[src/rtl/br_rx_buffer.sv]
// br_rx_buffer: broadcast receive FIFO feeding the DMNI kernel-service MMRs.
// Packets from the broadcast router are queued in a circular buffer. The head
// packet is exposed through DMNI_BR_KSVC (0x40) and DMNI_BR_PAYLOAD (0x44).
// Reading the payload register pops the head. Writing bit 0 of the KSVC
// register flushes the queue.
module br_rx_buffer #(
    parameter int  BR_BUFFER_SIZE = 8,
    localparam int PTR_W          = $clog2(BR_BUFFER_SIZE)
) (
    input  logic             clk_i,
    input  logic             rst_ni,
    input  logic             br_req_i,
    output logic             br_ack_o,
    input  logic [35:0]      br_payload_i,
    input  logic             cfg_en_i,
    input  logic             cfg_we_i,
    input  logic [7:0]       cfg_addr_i,
    input  logic [31:0]      cfg_data_i,
    output logic [31:0]      cfg_data_o,
    output logic             pending_o,
    output logic             full_o,
    output logic [PTR_W:0]   count_o
);

    localparam logic [7:0]       ADDR_BR_KSVC    = 8'h40;
    localparam logic [7:0]       ADDR_BR_PAYLOAD = 8'h44;
    localparam logic [PTR_W:0]   DEPTH           = BR_BUFFER_SIZE[PTR_W:0];
    localparam logic [PTR_W:0]   CNT_ONE         = 1;
    localparam logic [PTR_W-1:0] PTR_ONE         = 1;

    logic [35:0]      mem [BR_BUFFER_SIZE];
    logic [PTR_W-1:0] head_q;
    logic [PTR_W-1:0] tail_q;
    logic [PTR_W:0]   count_q;
    logic             ready_q;

    logic [35:0]      head_entry;
    logic             not_empty;
    logic             push;
    logic             cfg_read;
    logic             pop;
    logic             flush;
    logic             unused_cfg_bits;

    // Only bit 0 of the write data carries meaning (the flush request).
    assign unused_cfg_bits = ^cfg_data_i[31:1];

    assign head_entry = mem[head_q];
    assign not_empty  = (count_q != '0);
    assign pending_o  = not_empty;
    assign full_o     = (count_q == DEPTH);
    assign count_o    = count_q;

    // ready_q keeps ack low through reset and the reset-release edge.
    assign br_ack_o   = ready_q && !full_o;
    assign push       = br_req_i && br_ack_o;
    assign cfg_read   = cfg_en_i && !cfg_we_i;
    assign pop        = cfg_read && (cfg_addr_i == ADDR_BR_PAYLOAD) && not_empty;
    assign flush      = cfg_en_i && cfg_we_i && (cfg_addr_i == ADDR_BR_KSVC) && cfg_data_i[0];

    // Packet storage: written at the tail on every accepted push.
    always_ff @(posedge clk_i) begin
        if (push) begin
            mem[tail_q] <= br_payload_i;
        end
    end

    // Pointer and occupancy bookkeeping; flush drops everything except a push in the same cycle.
    always_ff @(posedge clk_i or negedge rst_ni) begin
        if (!rst_ni) begin
            head_q  <= '0;
            tail_q  <= '0;
            count_q <= '0;
            ready_q <= 1'b0;
        end else begin
            ready_q <= 1'b1;
            if (push) begin
                tail_q <= tail_q + PTR_ONE;
            end
            if (flush) begin
                head_q  <= tail_q;
                count_q <= push ? CNT_ONE : '0;
            end else begin
                if (pop) begin
                    head_q <= head_q + PTR_ONE;
                end
                case ({push, pop})
                    2'b10:   count_q <= count_q + CNT_ONE;
                    2'b01:   count_q <= count_q - CNT_ONE;
                    default: count_q <= count_q;
                endcase
            end
        end
    end

    // Registered read data; empty reads and unknown addresses return zero, otherwise the value holds.
    always_ff @(posedge clk_i or negedge rst_ni) begin
        if (!rst_ni) begin
            cfg_data_o <= '0;
        end else if (cfg_read) begin
            if (cfg_addr_i == ADDR_BR_KSVC && not_empty) begin
                cfg_data_o <= {28'b0, head_entry[3:0]};
            end else if (cfg_addr_i == ADDR_BR_PAYLOAD && not_empty) begin
                cfg_data_o <= {head_entry[19:4], head_entry[35:20]};
            end else begin
                cfg_data_o <= '0;
            end
        end
    end

endmodule

[config.mk]
export PLATFORM = ihp-sg13g2
export DESIGN_NAME = br_rx_buffer
export DESIGN_NICKNAME = d
export VERILOG_FILES = /design/src/rtl/br_rx_buffer.sv
export SDC_FILE = /design/constraint.sdc
export NUM_CORES = 1
export LEC_CHECK = 0
export ABC_AREA = 1
export ABC_CLOCK_PERIOD_IN_PS = 2000
export BUFFER_PORTS_ARGS = -buffer_cell sg13g2_buf_4
export CORE_MARGIN = 25
export CORE_UTILIZATION = 55
export DETAILED_ROUTE_END_ITERATION = 8
export PLACE_DENSITY = 0.84
export SYNTH_ARGS = -nofsm -noshare
export SYNTH_HDL_FRONTEND = slang
export SYNTH_SLANG_ARGS = --single-unit
[constraint.sdc]
create_clock -name clk_i -period 2 [get_ports clk_i]
set_clock_uncertainty 0.1 [all_clocks]
set_input_delay 0.2 -clock clk_i [delete_from_list [all_inputs] [get_ports clk_i]]
set_output_delay 0.2 -clock clk_i [all_outputs]
set_load 0.005 [all_outputs]
[ihp-sg13g2_excerpts/config.mk]
# Some lines of ihp-sg13g2/config.mk
# The design's config.mk overrides what is set with ?=.
export DONT_USE_CELLS += \
sg13g2_lgcp_1 \
sg13g2_sighold \
sg13g2_slgcp_1 \
sg13g2_dfrbp_2
export CORE_MARGIN ?= 17.5
export PLACE_DENSITY ?= 0.65
export MIN_ROUTING_LAYER    ?= Metal2
export MAX_ROUTING_LAYER    ?= Metal5
[ihp-sg13g2_excerpts/tech.lef]
# Some lines of ihp-sg13g2/lef/sg13g2_tech.lef
LAYER Metal2
  TYPE ROUTING ;
  DIRECTION VERTICAL ;
  PITCH 0.48 ;
  WIDTH 0.20 ;
END Metal2
LAYER Metal3
  TYPE ROUTING ;
  DIRECTION HORIZONTAL ;
  PITCH 0.42 ;
  WIDTH 0.20 ;
END Metal3
LAYER Metal4
  TYPE ROUTING ;
  DIRECTION VERTICAL ;
  PITCH 0.48 ;
  WIDTH 0.20 ;
END Metal4
LAYER Metal5
  TYPE ROUTING ;
  DIRECTION HORIZONTAL ;
  PITCH 0.42 ;
  WIDTH 0.20 ;
END Metal5
# Some lines of ihp-sg13g2/lef/sg13g2_stdcell.lef
SITE CoreSite
  CLASS CORE ;
  SIZE 0.48 BY 3.78 ;
END CoreSite
[ihp-sg13g2_excerpts/setRC.tcl]
# Some lines of ihp-sg13g2/setRC.tcl
# kohm/um and pF/um, for estimates until the routed wires are extracted.
set_layer_rc -layer Metal2 -resistance 2.53519E-03 -capacitance 1.69121E-04
set_layer_rc -layer Metal3 -resistance 1.54329E-03 -capacitance 1.82832E-04
set_layer_rc -layer Metal4 -resistance 6.31424E-04 -capacitance 1.66454E-04
set_layer_rc -layer Metal5 -resistance 6.84051E-04 -capacitance 8.57431E-05
set_wire_rc -signal -resistance 2.07259E-03 -capacitance 1.73072E-04
set_wire_rc -clock -resistance 2.48603E-03 -capacitance 1.44812E-04
[ihp-sg13g2_excerpts/cells.lib]
/* Parts of the Liberty data used for synthesis and timing (excerpt, values as in the source). It
   holds, for a selection of cell families, the type with the most total area after synthesis of run
   1. Some cells of the worst setup path after layout of run 1 are included. Delay tables are given
   for some arcs of that path, cut to the rows and columns near its slews and loads. The other
   tables are samples, cut to their first index points. Everything else is left out. */
/* ihp-sg13g2/lib/sg13g2_stdcell_typ_1p20V_25C.lib */
library (sg13g2_stdcell_typ_1p20V_25C) {
  delay_model : table_lookup;
  capacitive_load_unit (1,pf);
  leakage_power_unit : "1pW";
  time_unit : "1ns";
  voltage_unit : "1V";
  nom_temperature : 25;
  nom_voltage : 1.2;
  operating_conditions (sg13g2_stdcell_typ_1p20V_25C) {
    process : 1;
    temperature : 25;
    voltage : 1.2;
  }
  lu_table_template (TIMING_DELAY_7x7ds1) {
    variable_1 : input_net_transition;
    variable_2 : total_output_net_capacitance;
  }
  power_lut_template (passive_POWER_7x1ds1) {
    variable_1 : input_transition_time;
  }
  cell (sg13g2_a21oi_1) {
    area : 9.072;
    cell_leakage_power : 114.477;
    pin (Y) {
      direction : "output";
      function : "!((A1*A2)+B1)";
    }
    pin (A1) {
      direction : "input";
      capacitance : 0.00301392;
    }
    pin (A2) {
      direction : "input";
      capacitance : 0.00304949;
    }
    pin (B1) {
      direction : "input";
      capacitance : 0.00287829;
    }
  }
  cell (sg13g2_buf_4) {
    area : 14.5152;
    pin (X) {
      direction : "output";
      function : "A";
      timing () {
        related_pin : "A";
        timing_sense : positive_unate;
        timing_type : combinational;
        cell_fall (TIMING_DELAY_7x7ds1) {
          index_1 ("0.0186, 0.0966, 0.174");
          index_2 ("0.001, 0.0936, 0.156");
          values ( \
            "0.0624446, 0.126646, 0.162059", \
            "0.0998451, 0.165055, 0.200625", \
            "0.124525, 0.191821, 0.227359" \
          );
        }
      }
    }
    pin (A) {
      direction : "input";
      capacitance : 0.00370215;
    }
  }
  cell (sg13g2_dfrbpq_1) {
    area : 48.9888;
    cell_leakage_power : 510.516;
    pin (Q) {
      direction : "output";
      function : "IQ";
      timing () {
        related_pin : "CLK";
        timing_sense : non_unate;
        timing_type : rising_edge;
        cell_rise (TIMING_DELAY_7x7ds1) {
          index_1 ("0.0186, 0.0966");
          index_2 ("0.0234, 0.039, 0.0648");
          values ( \
            "0.221556, 0.264872, 0.336742", \
            "0.259702, 0.303134, 0.374646" \
          );
        }
      }
    }
    pin (CLK) {
      direction : "input";
      capacitance : 0.00276968;
      internal_power () {
        rise_power (passive_POWER_7x1ds1) {
          index_1 ("0.0186, 0.0966, 0.174");
          values ( \
            "0.0110468, 0.0106605, 0.0106869" \
          );
        }
      }
    }
    pin (D) {
      direction : "input";
      capacitance : 0.00141962;
    }
    pin (RESET_B) {
      direction : "input";
      capacitance : 0.00508666;
    }
    ff (IQ,IQN) {
      clear : "RESET_B'";
      clocked_on : "CLK";
      next_state : "D";
    }
  }
  cell (sg13g2_inv_1) {
    area : 5.4432;
    cell_leakage_power : 63.0032;
    pin (Y) {
      direction : "output";
      function : "!(A)";
    }
    pin (A) {
      direction : "input";
      capacitance : 0.00286745;
    }
  }
  cell (sg13g2_inv_2) {
    area : 7.2576;
    pin (Y) {
      direction : "output";
      function : "!(A)";
      timing () {
        related_pin : "A";
        timing_sense : negative_unate;
        timing_type : combinational;
        cell_rise (TIMING_DELAY_7x7ds1) {
          index_1 ("0.0186, 0.0966");
          index_2 ("0.001, 0.0468, 0.078");
          values ( \
            "0.0178818, 0.0843021, 0.127549", \
            "0.0336635, 0.126716, 0.171697" \
          );
        }
      }
    }
    pin (A) {
      direction : "input";
      capacitance : 0.00567488;
    }
  }
  cell (sg13g2_nand2_1) {
    area : 7.2576;
    cell_leakage_power : 81.2456;
    pin (Y) {
      direction : "output";
      function : "!(A*B)";
    }
    pin (A) {
      direction : "input";
      capacitance : 0.00288593;
    }
    pin (B) {
      direction : "input";
      capacitance : 0.00297812;
    }
  }
  cell (sg13g2_nand2_2) {
    area : 10.8864;
    pin (Y) {
      direction : "output";
      function : "!(A*B)";
      timing () {
        related_pin : "B";
        timing_sense : negative_unate;
        timing_type : combinational;
        cell_rise (TIMING_DELAY_7x7ds1) {
          index_1 ("0.0186, 0.0966");
          index_2 ("0.001, 0.0468");
          values ( \
            "0.0246127, 0.0903247", \
            "0.0487727, 0.133504" \
          );
        }
      }
    }
    pin (A) {
      direction : "input";
      capacitance : 0.00559162;
    }
    pin (B) {
      direction : "input";
      capacitance : 0.00571313;
    }
  }
  cell (sg13g2_nand4_1) {
    area : 10.8864;
    pin (Y) {
      direction : "output";
      function : "!(A*B*C*D)";
      timing () {
        related_pin : "A";
        timing_sense : negative_unate;
        timing_type : combinational;
        cell_fall (TIMING_DELAY_7x7ds1) {
          index_1 ("0.0186, 0.0966, 0.174");
          index_2 ("0.001, 0.0234");
          values ( \
            "0.0571422, 0.23621", \
            "0.0832838, 0.269501", \
            "0.101703, 0.302745" \
          );
        }
      }
    }
    pin (A) {
      direction : "input";
      capacitance : 0.00287103;
    }
    pin (B) {
      direction : "input";
      capacitance : 0.00301034;
    }
    pin (C) {
      direction : "input";
      capacitance : 0.00302907;
    }
    pin (D) {
      direction : "input";
      capacitance : 0.00299934;
    }
  }
  cell (sg13g2_nor2_2) {
    area : 10.8864;
    pin (Y) {
      direction : "output";
      function : "!(A+B)";
      timing () {
        related_pin : "A";
        timing_sense : negative_unate;
        timing_type : combinational;
        cell_fall (TIMING_DELAY_7x7ds1) {
          index_1 ("0.0186, 0.0966, 0.174, 0.3294");
          index_2 ("0.001, 0.0234");
          values ( \
            "0.0236448, 0.0508169", \
            "0.0488899, 0.091966", \
            "0.0630889, 0.119788", \
            "0.0821447, 0.160538" \
          );
        }
      }
    }
    pin (A) {
      direction : "input";
      capacitance : 0.00580332;
    }
    pin (B) {
      direction : "input";
      capacitance : 0.00560432;
    }
  }
  cell (sg13g2_o21ai_1) {
    area : 9.072;
    cell_leakage_power : 126.64;
    pin (Y) {
      direction : "output";
      function : "!((A1+A2)*B1)";
      timing () {
        related_pin : "A2";
        timing_sense : negative_unate;
        timing_type : combinational;
        cell_rise (TIMING_DELAY_7x7ds1) {
          index_1 ("0.0186, 0.0966, 0.174");
          index_2 ("0.001, 0.0234, 0.039");
          values ( \
            "0.0584838, 0.216364, 0.323736", \
            "0.0878974, 0.251992, 0.359716", \
            "0.108542, 0.286795, 0.394957" \
          );
        }
      }
    }
    pin (A1) {
      direction : "input";
      capacitance : 0.00337155;
    }
    pin (A2) {
      direction : "input";
      capacitance : 0.0033406;
    }
    pin (B1) {
      direction : "input";
      capacitance : 0.00320963;
    }
  }
}
## Word level (Yosys, flattened, before mapping)

Memories as Yosys holds them, arrays and structs flattened.
Index checks and enable logic that the tools add are counted.

- Memories: 1
- RAM bits: 288
- Register bits after elaboration: 43

- Add/subtract/negate cells: 4
- Eq/ne operators: 5
- Reductions and logical operators: 15
- Muxes and demuxes: 9

Memories:

| name | depth | width | read ports | clocked after Yosys merged registers in | write ports | line | source |
|---|---|---|---|---|---|---|---|
| mem | 8 | 36 | 1 | 0 | 1 | 31 | `logic [35:0] mem [BR_BUFFER_SIZE];` |

Operators with widths:

| cell | count |
|---|---|
| two-way mux 32 bit | 2 |
| equality test 8 x 7 -> 1 bit (second input constant) | 2 |
| logical AND 1 bit | 10 |
| one-hot mux 4 bit (2 select lines) | 1 |
| adder 3 x 1 -> 3 bit (second input constant) | 2 |
| two-way mux 3 bit | 2 |
| adder 4 x 1 -> 4 bit (second input constant) | 1 |
| equality test 4 bit (second input constant) | 1 |
| two-way mux 4 bit | 1 |
| nonzero test 4 bit | 1 |
| subtractor 4 x 1 -> 4 bit (second input constant) | 1 |
| two-way mux 1 bit | 3 |
| nonzero test 3 bit | 1 |
| equality test 2 x 1 -> 1 bit (second input constant) | 1 |
| equality test 2 bit (second input constant) | 1 |
| zero test 1 bit | 2 |
| nonzero test 2 bit | 1 |

## Longest topological paths before layout

Gate-level depths: netlist of run 1.

- Word-level depth: 7
- Mapped depth: 14

## Least setup slack after synthesis of run 1

Ideal clock, no wire load.

- Path kind: reg-to-reg
- Start point: reg count_q[0], in the netlist count_o[0]
- End point: reg count_q[3], in the netlist count_o[3]
- Arrival: 1.040 ns
- Required time: 1.780 ns
- Slack: 0.740 ns
- Path buffers: 2
- Cell stages (with the launch flop): 14
- Path through: dfrbpq_1 -> nor2_2 -> nand2_2 -> nand3_1 -> buf_8 -> nand3_1 -> buf_4 -> nand2_2 -> a21oi_2 -> nor2_2 -> nor2_2 -> nand2_2 -> nand3_1 -> nand2_1

- Word-level cells in the longest chain between the ends: 7

RTL lines:

| element | line | source |
|---|---|---|
| start, declared | 34 | `logic [PTR_W:0] count_q;` |
| start signal, assigned | 82 | `count_q <= push ? CNT_ONE : '0;` |
| start signal, assigned | 88 | `2'b10: count_q <= count_q + CNT_ONE;` |
| start signal, assigned | 89 | `2'b01: count_q <= count_q - CNT_ONE;` |
| equality test 4 bit | 51 | `assign full_o = (count_q == DEPTH);` |
| zero test 1 bit | 55 | `assign br_ack_o = ready_q && !full_o;` |
| logical AND 1 bit | 55 |  |
| logical AND 1 bit | 56 | `assign push = br_req_i && br_ack_o;` |
| equality test 2 x 1 -> 1 bit or equality test 2 bit (tied branches) | 87 | `case ({push, pop})` |
| one-hot mux 4 bit (2 select lines) | 87 |  |
| two-way mux 4 bit | 80 | `if (flush) begin` |

Parallel ways exist; a longest one is shown, timed or not.
A chain may end at the register's enable or synchronous reset.

## Worst setup path in the final report of run 1

- Start point: reg count_q[0], in the netlist count_o[0]
- End point: mem mem[1][7]

- Word-level cells in the longest chain between the ends: 6

RTL lines:

| element | line | source |
|---|---|---|
| equality test 4 bit | 51 |  |
| zero test 1 bit | 55 |  |
| logical AND 1 bit | 55 |  |
| logical AND 1 bit | 56 |  |
| two-way mux 1 bit | 63 | `if (push) begin` |
| two-way mux 1 bit (not written as such) | 64 | `mem[tail_q] <= br_payload_i;` |
| end, declared | 31 |  |

No other way between the ends.

## Cells and area after synthesis of run 1, for the excerpt's cell types

Instances and area:

| cell | count | area (um^2) |
|---|---|---|
| dfrbpq_1 | 331 | 16,215.3 |
| o21ai_1 | 384 | 3,483.6 |
| nand2_1 | 343 | 2,489.4 |
| a21oi_1 | 105 | 952.6 |
| inv_1 | 123 | 669.5 |
| buf_4 | 45 | 653.2 |
| nand2_2 | 10 | 108.9 |
| nor2_2 | 9 | 98.0 |
| inv_2 | 5 | 36.3 |
| nand4_1 | 2 | 21.8 |
| types not in the excerpt (18) | 345 | 3,506.3 |
| total | 1,702 | 28,234.7 |

## Cell delays on the worst setup path of the routed design of run 1

With extracted wires. A load is pins plus wire; the timer also models wire resistance, so a delay can differ from the table's value at that load.

- Path kind: reg-to-reg
- Clock arrival at the launching flip-flop: 0.3124 ns

Arcs:

| cell | pins | edge in and out | input wire delay (ns) | input slew (ns) | load (pF) | cell delay (ns) | output arrival (ns) |
|---|---|---|---|---|---|---|---|
| dfrbpq_1 | CLK->Q | rise->rise | 0.0000 | 0.0259 | 0.0383 | 0.2664 | 0.5789 |
| nor2_2 | A->Y | rise->fall | 0.0002 | 0.1604 | 0.0121 | 0.0874 | 0.6665 |
| nand2_2 | B->Y | fall->rise | 0.0000 | 0.0552 | 0.0070 | 0.0456 | 0.7122 |
| nand3_1 | A->Y | rise->fall | 0.0000 | 0.0338 | 0.0041 | 0.0683 | 0.7806 |
| buf_4 | A->X | fall->fall | 0.0000 | 0.0595 | 0.0275 | 0.1002 | 0.8807 |
| buf_1 | A->X | fall->fall | 0.0007 | 0.0356 | 0.0278 | 0.1250 | 1.0064 |
| inv_2 | A->Y | fall->rise | 0.0004 | 0.0920 | 0.0068 | 0.0443 | 1.0510 |
| nand4_1 | A->Y | rise->fall | 0.0000 | 0.0341 | 0.0225 | 0.2355 | 1.2865 |
| buf_1 | A->X | fall->fall | 0.0006 | 0.2792 | 0.0454 | 0.2329 | 1.5200 |
| buf_1 | A->X | fall->fall | 0.0013 | 0.1471 | 0.0361 | 0.1842 | 1.7056 |
| o21ai_1 | A2->Y | fall->rise | 0.0001 | 0.1179 | 0.0093 | 0.1556 | 1.8613 |

- Arrival: 1.8614 ns
- Required time: 2.0620 ns
- Slack: 0.2006 ns

==> results_dict.tcl, run 1 <==
set metrics [dict create \
    r2r_end "mem[1][7]" \
    clock_latency_ns 0.32 \
    wl_per_cell_um 25.7 \
    taps 0 \
    routed_via_density 5.87 \
    clockBufferDepth 3 \
    timing.rr.start "count_o[0]" \
    min_period_over_period_pct 90.0 \
    r2r_cells 10 \
    antenna_found_initial 0 \
    tritoncts "built" \
    gr-total-overflow 0 \
    yosysMostFrequentCell "o21ai_1" \
    crit_fanout 8 \
    tightest_slew_ns 0.356 \
    min-delay-path-class "in -> async" \
    placementRows 59 \
    finalNetCount 2295 \
    synth_top_area_share_pct 57.4 \
    relSlewSlack_pct 85.8 \
    synthTopCellsByArea "dfrbpq_1 (57%), o21ai_1 (12%), nand2_1 (8.8%)" \
    metal3_wirelength_um 24300 \
    initial_core_util_pct 56.0 \
    core_um2 50400 \
    leakage_nw 1260 \
    min_period_ns 1.80 \
    worst_ep_arrival_time_ns 1.86 \
    rsz0062_at_grt "false" \
    cts_made_buffers 51 \
    die_y_um 277 \
    setup_viol 0 \
    syn2layout_area_growth_pct 21.3 \
    crit_chain "nor2_2, nand2_2, nand3_1, buf_4, buf_1, inv_2, nand4_1, buf_1, buf_1, o21ai_1" \
    wl_metal2_um 30000 \
    reg2reg_slack_ns 0.20 \
    cp_common_cell "buf_1" \
    critPathSlowestCell "dfrbpq_1" \
    final_area_um2 34300 \
    htree_levels 3 \
    synth-seq-cells 331 \
    p_per_area_nw_per_um2 680 \
    worst_slack_ns 0.201 \
    fanout_violations 0 \
    netlist_instances 1702 \
    post-place-ws_ns 0.145 \
    final_max_slew_viol_count 0 \
    diodes 0 \
    die_x_um 277 \
    max_freq_mhz 556 \
    crit_start "count_o[0]" \
    cp_slowest_stage_delay_ns 0.27 \
    status "completed" \
    synthTopCellsByCount "o21ai_1 (384), nand2_1 (343), dfrbpq_1 (331), inv_1 (123), a21oi_1 (105)" \
    yosysSeqAreaShare_pct 57.4 \
    grt_max_degree 9 \
    drv_cap 0 \
    yosysWarningCount 1 \
    grt_pass1_wl_um 89100 \
    place.gp.congestion 0.494 \
    clkTransAtPathRegs_ns 0.03 \
    crit_type "reg -> reg" \
    hold_violations 0 \
    crit_buf_inv 5 \
    grt_usage_pct 9.68 \
    io_pins 120 \
    cp_data_required_time_ns 2.06 \
    final.setup.tns_ns 0 \
    wirelength_um 57000 \
    vdd_drop_max_mv 18.0 \
    portBuffers 88 \
    synth_top_area_cell "dfrbpq_1" \
    placed_area_um2 31800 \
    cts-root-buf "buf_8" \
    syn_area_um2 28200 \
    grt_pass1_vias 13000 \
    post-dp-hpwl_um 41600 \
    yosys_most_used_dff "dfrbpq_1" \
    clkSinkCount 331 \
    synthDistinctLibCells 28 \
    syn_avg_cell_area_um2 16.6 \
    finalPower_mw 23.3 \
    drtIter0Drc 723 \
    critical_path.top_delay_family "buffers and inverters" \
    end_kind "flop" \
    drive_gt1_share_pct 8.65 \
    die_area_um2 76500 \
    vias 13000 \
    firstDrtPassIters 5 \
    drt_drc_violations_left 0 \
    routed-wl-metal4_um 2670 \
    startpoint_type "flop" \
    ant_nets 0 \
]
[cell type report]
cell class | instances | area, um2
clock buffers | 58 | 2430
fillers | 2278 | 16200
inverters | 129 | 717
multi-input cells | 1120 | 9970
flip-flops and latches | 331 | 16200
tie cells | 289 | 2100
repair buffers | 292 | 2820
[layout by cell type (no fill, tap or decap), types with 61 or more instances in the layout]
master,Yosys,final
a21oi_1,105,105
buf_1,24,185
buf_4,45,90
dfrbpq_1,331,331
inv_1,123,123
nand2_1,343,343
nand2b_1,91,91
nand3_1,61,61
o21ai_1,384,384
tiehi,1,289
[report_power, final]
| group | switching [mW] | internal [mW] |
|---|---|---|
| clock network | 1.96 | 3.87 |
| registers | 0.956 | 12.7 |
| logic | 2.07 | 1.70 |
[cell families (layout without fill, tap and decap cells)]
logic type,count (synthesis),count (layout),share of synthesized area [%]
flops,331,331,57.4
buf+inv,250,479,7.24
other cells,1,289,0.0257
xor+xnor,4,4,0.206
simple gates,562,562,16.0
compound gates,523,523,17.1
mux,31,31,1.99
[worst max path at each step]
stage / slack, ns / cells after the start / to
after floorplan: 0.74 / 13 / count_o[3]
after global placement: 0.26 / 9 / mem[1][26]
after detailed placement: 0.15 / 8 / mem[3][8]
after CTS: 0.09 / 9 / mem[1][7]
after global routing: 0.07 / 8 / cfg_data_o[13]
final: 0.20 / 10 / mem[1][7]
[sequential cells by signal, summed over array words and instances, names as in the netlist]
signal      cells
cfg_data_o     32
count_o         4
head_q          3
mem           288
ready_q         1
tail_q          3
[stage by stage]
stage               util [%]  std cells  hold WS, ns
floorplan                  -       1990        0.165
global placement        63.1       2159        0.175
detailed placement      63.1       2159        0.180
CTS                     67.9       2217       0.0159
global route            67.9       2219      0.00336
finish                  67.9       2219       0.0312
[layer usage]
metal | global-route usage, % | share of wire [%] | vias to the layer above
Metal1 | - | - | 6651
Metal2 | 24.7 | 53 | 5941
Metal3 | 14.8 | 43 | 432
Metal4 | 0.229 | 4.7 | 0
Metal5 | 0 | 0 | -
[repair_timing]
item,CTS,global route
resized for setup,0,0
setup buffers,0,2
hold buffers,0,0
setup endpoints to repair,0,5
Power figures use the tool's default switching activity.
==> inputs of run 2 (changes only) <==
--- a/config.mk
+++ b/config.mk
@@ -8,10 +8,12 @@
 export ABC_AREA = 1
 export ABC_CLOCK_PERIOD_IN_PS = 2000
 export BUFFER_PORTS_ARGS = -buffer_cell sg13g2_buf_4
+export CELL_PAD_IN_SITES_DETAIL_PLACEMENT = 0
+export CELL_PAD_IN_SITES_GLOBAL_PLACEMENT = 1
 export CORE_MARGIN = 25
-export CORE_UTILIZATION = 55
+export CORE_UTILIZATION = 52
 export DETAILED_ROUTE_END_ITERATION = 8
-export PLACE_DENSITY = 0.84
+export PLACE_DENSITY = 0.95
 export SYNTH_ARGS = -nofsm -noshare
 export SYNTH_HDL_FRONTEND = slang
 export SYNTH_SLANG_ARGS = --single-unit
==> results_dict.tcl, run 2 (synthesized netlist as in run 1, its figures left out) <==
set metrics [dict create \
    placementRows 61 \
    mostFrequentLayoutCell "o21ai_1" \
    die_x_um 283 \
    clockBufferDepth 3 \
    postCtsSetupRepairBufs 0 \
    grt_pass1_wl_um 85800 \
    metal3_wirelength_um 24500 \
    n_fill_cell 2637 \
    io_pins 120 \
    status "completed" \
    max_freq_mhz 579 \
    min_period_ns 1.73 \
    rsz0062_at_grt "false" \
    grt_usage_pct 8.91 \
    gr-total-overflow 0 \
    hold_violations 0 \
    firstDrtPassIters 4 \
    cts-resized-gates 0 \
    register_area_um2 16200 \
    drt_drc_violations_left 0 \
    post-dp-hpwl_um 41200 \
    hold_buffers 1 \
    vias 12700 \
    drtIter0Drc 614 \
    routed-wl-metal4_um 1870 \
    finalNetCount 2297 \
    wl_per_cell_um 24.9 \
    tightest_slew_ns 0.391 \
    final_max_slew_viol_count 0 \
    regMostFlops "mem" \
    leakage_nw 1420 \
    syn2layout_area_growth_pct 21.6 \
    initial_core_util_pct 52.7 \
    min_period_over_period_pct 86.4 \
    fin_hold_ws_ns 0.0756 \
    place.gp.congestion 0.524 \
    worst_ep_arrival_time_ns 1.80 \
    cts_made_buffers 51 \
    tritoncts "built" \
    crit_type "reg -> reg" \
    drv_cap 0 \
    routed_via_density 5.71 \
    grt_pass1_vias 12800 \
    setup_viol 0 \
    wl_metal2_um 28800 \
    clkTransAtPathRegs_ns 0.03 \
    wirelength_um 55200 \
    ant_nets 0 \
    fanout_violations 0 \
    min-delay-path-class "in -> reg" \
    largest_reg_flops 288 \
    final_cell_mix "o21ai_1 (384), nand2_1 (343), dfrbpq_1 (331)" \
    vdd_drop_max_mv 10.4 \
    diodes 0 \
    cts-root-buf "buf_8" \
    final.setup.tns_ns 0 \
    cp_data_required_time_ns 2.08 \
    drive_gt1_share_pct 9.55 \
    portBuffers 88 \
    antenna_found_initial 0 \
    multiInputGateArea_um2 9970 \
    taps 0 \
    clock_latency_ns 0.31 \
    crit_fanout 8 \
    grt_max_degree 9 \
    htree_levels 3 \
    end_kind "flop" \
    core_um2 53600 \
    relSlewSlack_pct 84.4 \
    startpoint_type "flop" \
    die_area_um2 80100 \
    p_per_area_nw_per_um2 675 \
    clkSinkCount 331 \
    die_y_um 283 \
]
## run 2: changes by cell type in the layout (fill, tap and decap cells not counted)
cell	delta
buf_1	-19
buf_2	+17
buf_4	+2
buf_8	+1
dlygate4sd3_1	+1
## run 2: cell type report
cell class	instances	area share [%]
timing repair buffer	294	8.45
sequential	331	47.2
inverter	129	2.09
tie	289	6.11
multi-input combinational	1120	29.0
clock buffer	58	7.09
## run 2: metrics by stage
step           setup WS [ns]  cells  instance area (um2)  power [mW]  util (%)
4_1_cts                0.282   2221                34300        23.2      64.1
6_report               0.272   2221                34300        23.2      64.1
5_1_grt                0.110   2221                34300        24.1      64.1
3_5_place_dp           0.275   2162                31900        17.3      59.5
2_1_floorplan          0.740   1990                30300        16.2         -
3_3_place_gp           0.327   2162                31900        17.1      59.5
## run 2: worst max-delay path: stages, from the launching register on
cell	delay, ns
dfrbpq_1	0.25
nor2_2	0.08
nand2_2	0.05
nand3_1	0.07
buf_1	0.18
nor3_1	0.18
nand2_1	0.15
buf_2	0.21
buf_1	0.19
o21ai_1	0.13
## run 2: report_power, final
group	internal (mW)	switching, mW	total [mW]
Combinational	1.72	1.99	3.71
Sequential	12.7	0.913	13.6
Clock	3.87	1.94	5.81
Total	18.3	4.85	23.2
## run 2: worst paths after layout
| check | from | to | slack (ns) | cells after the start |
|---|---|---|---|---|
| max in group asynchronous | rst_ni | cfg_data_o[26] | 0.90 | 4 |
| setup reg to reg | count_o[0] | mem[6][15] | 0.27 | 9 |
| hold / removal | cfg_we_i | cfg_data_o[15] | 0.08 | 3 |
| min in group asynchronous | rst_ni | cfg_data_o[0] | 0.39 | 2 |
| setup / recovery | count_o[0] | mem[6][15] | 0.27 | 9 |
| hold reg to reg | mem[2][35] | mem[2][35] | 0.18 | 2 |
## run 2: layer usage
metal   vias up  global-route usage [%]  share of wire [%]
Metal1     6643                       -                  -
Metal4        6                   0.138                3.4
Metal5        -                       0               0.14
Metal3      283                    14.4                 44
Metal2     5750                    21.9                 52
==> inputs of run 3 (changes only) <==
--- a/config.mk
+++ b/config.mk
@@ -10,7 +10,6 @@
 export BUFFER_PORTS_ARGS = -buffer_cell sg13g2_buf_4
 export CELL_PAD_IN_SITES_DETAIL_PLACEMENT = 0
 export CELL_PAD_IN_SITES_GLOBAL_PLACEMENT = 1
-export CORE_MARGIN = 25
 export CORE_UTILIZATION = 52
 export DETAILED_ROUTE_END_ITERATION = 8
 export PLACE_DENSITY = 0.95
==> constraint.sdc (replaced) <==
create_clock -name clk_i -period 2 [get_ports clk_i]
set_clock_uncertainty 0.1 [all_clocks]
set_input_delay 0.4 -clock clk_i [delete_from_list [all_inputs] [get_ports clk_i]]
set_output_delay 0.4 -clock clk_i [all_outputs]
set_load 0.005 [all_outputs]
==> results_dict.tcl, run 3 (synthesized netlist as in run 1, its figures left out) <==
set metrics [dict create \
    rsz0062_at_grt "false" \
    hold_violations 0 \
    diodes 0 \
    relSlewSlack_pct 83.8 \
    post-dp-hpwl_um 40700 \
    final_cell_mix "o21ai_1 (384), nand2_1 (343), dfrbpq_1 (331)" \
    end_kind "flop" \
    gr-total-overflow 0 \
    timing.rr.start "count_o[0]" \
    largest_reg_flops 288 \
    min-delay-path-class "reg -> reg" \
    clock_latency_ns 0.32 \
    drive_gt1_share_pct 9.68 \
    htree_levels 3 \
    status "completed" \
    metal3_wirelength_um 23900 \
    placementRows 61 \
    tritoncts "built" \
    reg2reg_slack_ns 0.16 \
    finalPower_mw 23.2 \
    clkTransAtPathRegs_ns 0.03 \
    vdd_drop_max_mv 14.9 \
    wl_metal2_um 28700 \
    io_pins 120 \
    final_max_slew_viol_count 0 \
    die_x_um 268 \
    r2r_cells 9 \
    cts-root-buf "buf_8" \
    fanout_violations 0 \
    drt_drc_violations_left 0 \
    antenna_found_initial 0 \
    finalNetCount 2287 \
    cts_made_buffers 51 \
    grt_usage_pct 9.89 \
    r2r_end "mem[1][5]" \
    crit_start "count_o[0]" \
    clockBufferDepth 3 \
    initial_core_util_pct 52.7 \
    min_period_ns 1.84 \
    hold_buffers 0 \
    p_per_area_nw_per_um2 676 \
    leakage_nw 1420 \
    tightest_slew_ns 0.405 \
    power.internal_mw 18.3 \
    power_switching_mw 4.86 \
    wl_per_cell_um 24.7 \
    n_fill_cell 2701 \
    regMostFlops "mem" \
    ant_nets 0 \
    p_sw_share_pct 21.0 \
    mostFrequentLayoutCell "o21ai_1" \
    crit_type "reg -> reg" \
    core_um2 53600 \
    crit_fanout 8 \
    vias 12600 \
    setup_viol 0 \
    clkSinkCount 331 \
    startpoint_type "flop" \
    drv_cap 0 \
    portBuffers 88 \
    final.setup.tns_ns 0 \
    cp_data_required_time_ns 2.08 \
    die_area_um2 71800 \
    clockPowerShare_pct 25.1 \
    endpoint "mem[1][5]" \
    grt_max_degree 9 \
    grt_pass1_vias 12700 \
    taps 0 \
    routed_via_density 5.70 \
    min_period_over_period_pct 91.8 \
    place.gp.congestion 0.487 \
    grt_pass1_wl_um 85400 \
    power_frac_seq_pct 58.9 \
    p_comb_share_pct 16.0 \
    cts-resized-gates 0 \
    max_freq_mhz 545 \
    die_y_um 268 \
    routed-wl-metal4_um 1990 \
    firstDrtPassIters 5 \
    worst_ep_arrival_time_ns 1.91 \
    syn2layout_area_growth_pct 21.5 \
    drtIter0Drc 722 \
    postCtsSetupRepairBufs 0 \
    wirelength_um 54600 \
]
[run 3: changes by cell type in the layout (fill, tap and decap cells not counted)]
cell / before / now
buf_1: 166 / 155
buf_2: 33 / 25
buf_4: 92 / 103
buf_8: 11 / 10
dlygate4sd3_1: 1 / 0
[run 3: per-stage QoR]
stage               std cells  util [%]  instance area [um2]  hold WS (ns)  setup WS, ns
finish                   2211      64.0                34300         0.186         0.164
global route             2211      64.0                34300         0.194        0.0469
CTS                      2211      64.0                34300         0.187         0.178
detailed placement       2153      59.5                31900         0.178        0.0959
global placement         2153      59.5                31900         0.175         0.159
floorplan                1990         -                30300         0.165         0.612
[run 3: layer usage]
metal   GRT usage, %  share of wire [%]  vias up
Metal2          24.5                 53     5656
Metal4         0.203                3.6       10
Metal5             0              0.088        -
Metal3          15.8                 44      322
Metal1             -                  -     6612
[run 3: power groups by stage]
stage,logic (mW),clock network (mW),registers (mW)
6_report,3.71,5.82,13.6
5_1_grt,4.22,6.08,13.8
4_1_cts,3.70,5.84,13.6
3_5_place_dp,3.66,0,13.7
3_3_place_gp,3.48,0,13.6
2_1_floorplan,2.84,0,13.4
[run 3: cell type report]
class | count | area [um2] | area share [%]
clock buffers | 58 | 2430 | 7.10
multi-input cells | 1120 | 9970 | 29.1
tie cells | 289 | 2100 | 6.11
repair buffers | 284 | 2870 | 8.37
flip-flops and latches | 331 | 16200 | 47.3
inverters | 129 | 717 | 2.09
[run 3: worst max-delay path, stage by stage, from the launching register on]
cell	delay, ns
dfrbpq_1	0.25
nor2_2	0.08
nand2_2	0.05
nand3_1	0.06
buf_1	0.18
inv_2	0.10
nand4_1	0.26
buf_1	0.27
buf_1	0.21
o21ai_1	0.13
[run 3: how the worst min path moves through the flow]
stage / start / to / cells after the start
final: mem[2][23] / mem[2][23] / 2
after CTS: mem[2][23] / mem[2][23] / 2
after detailed placement: mem[2][23] / mem[2][23] / 2
after global routing: mem[5][9] / mem[5][9] / 2
after floorplan: mem[6][10] / mem[6][10] / 2
after global placement: mem[5][7] / mem[5][7] / 2
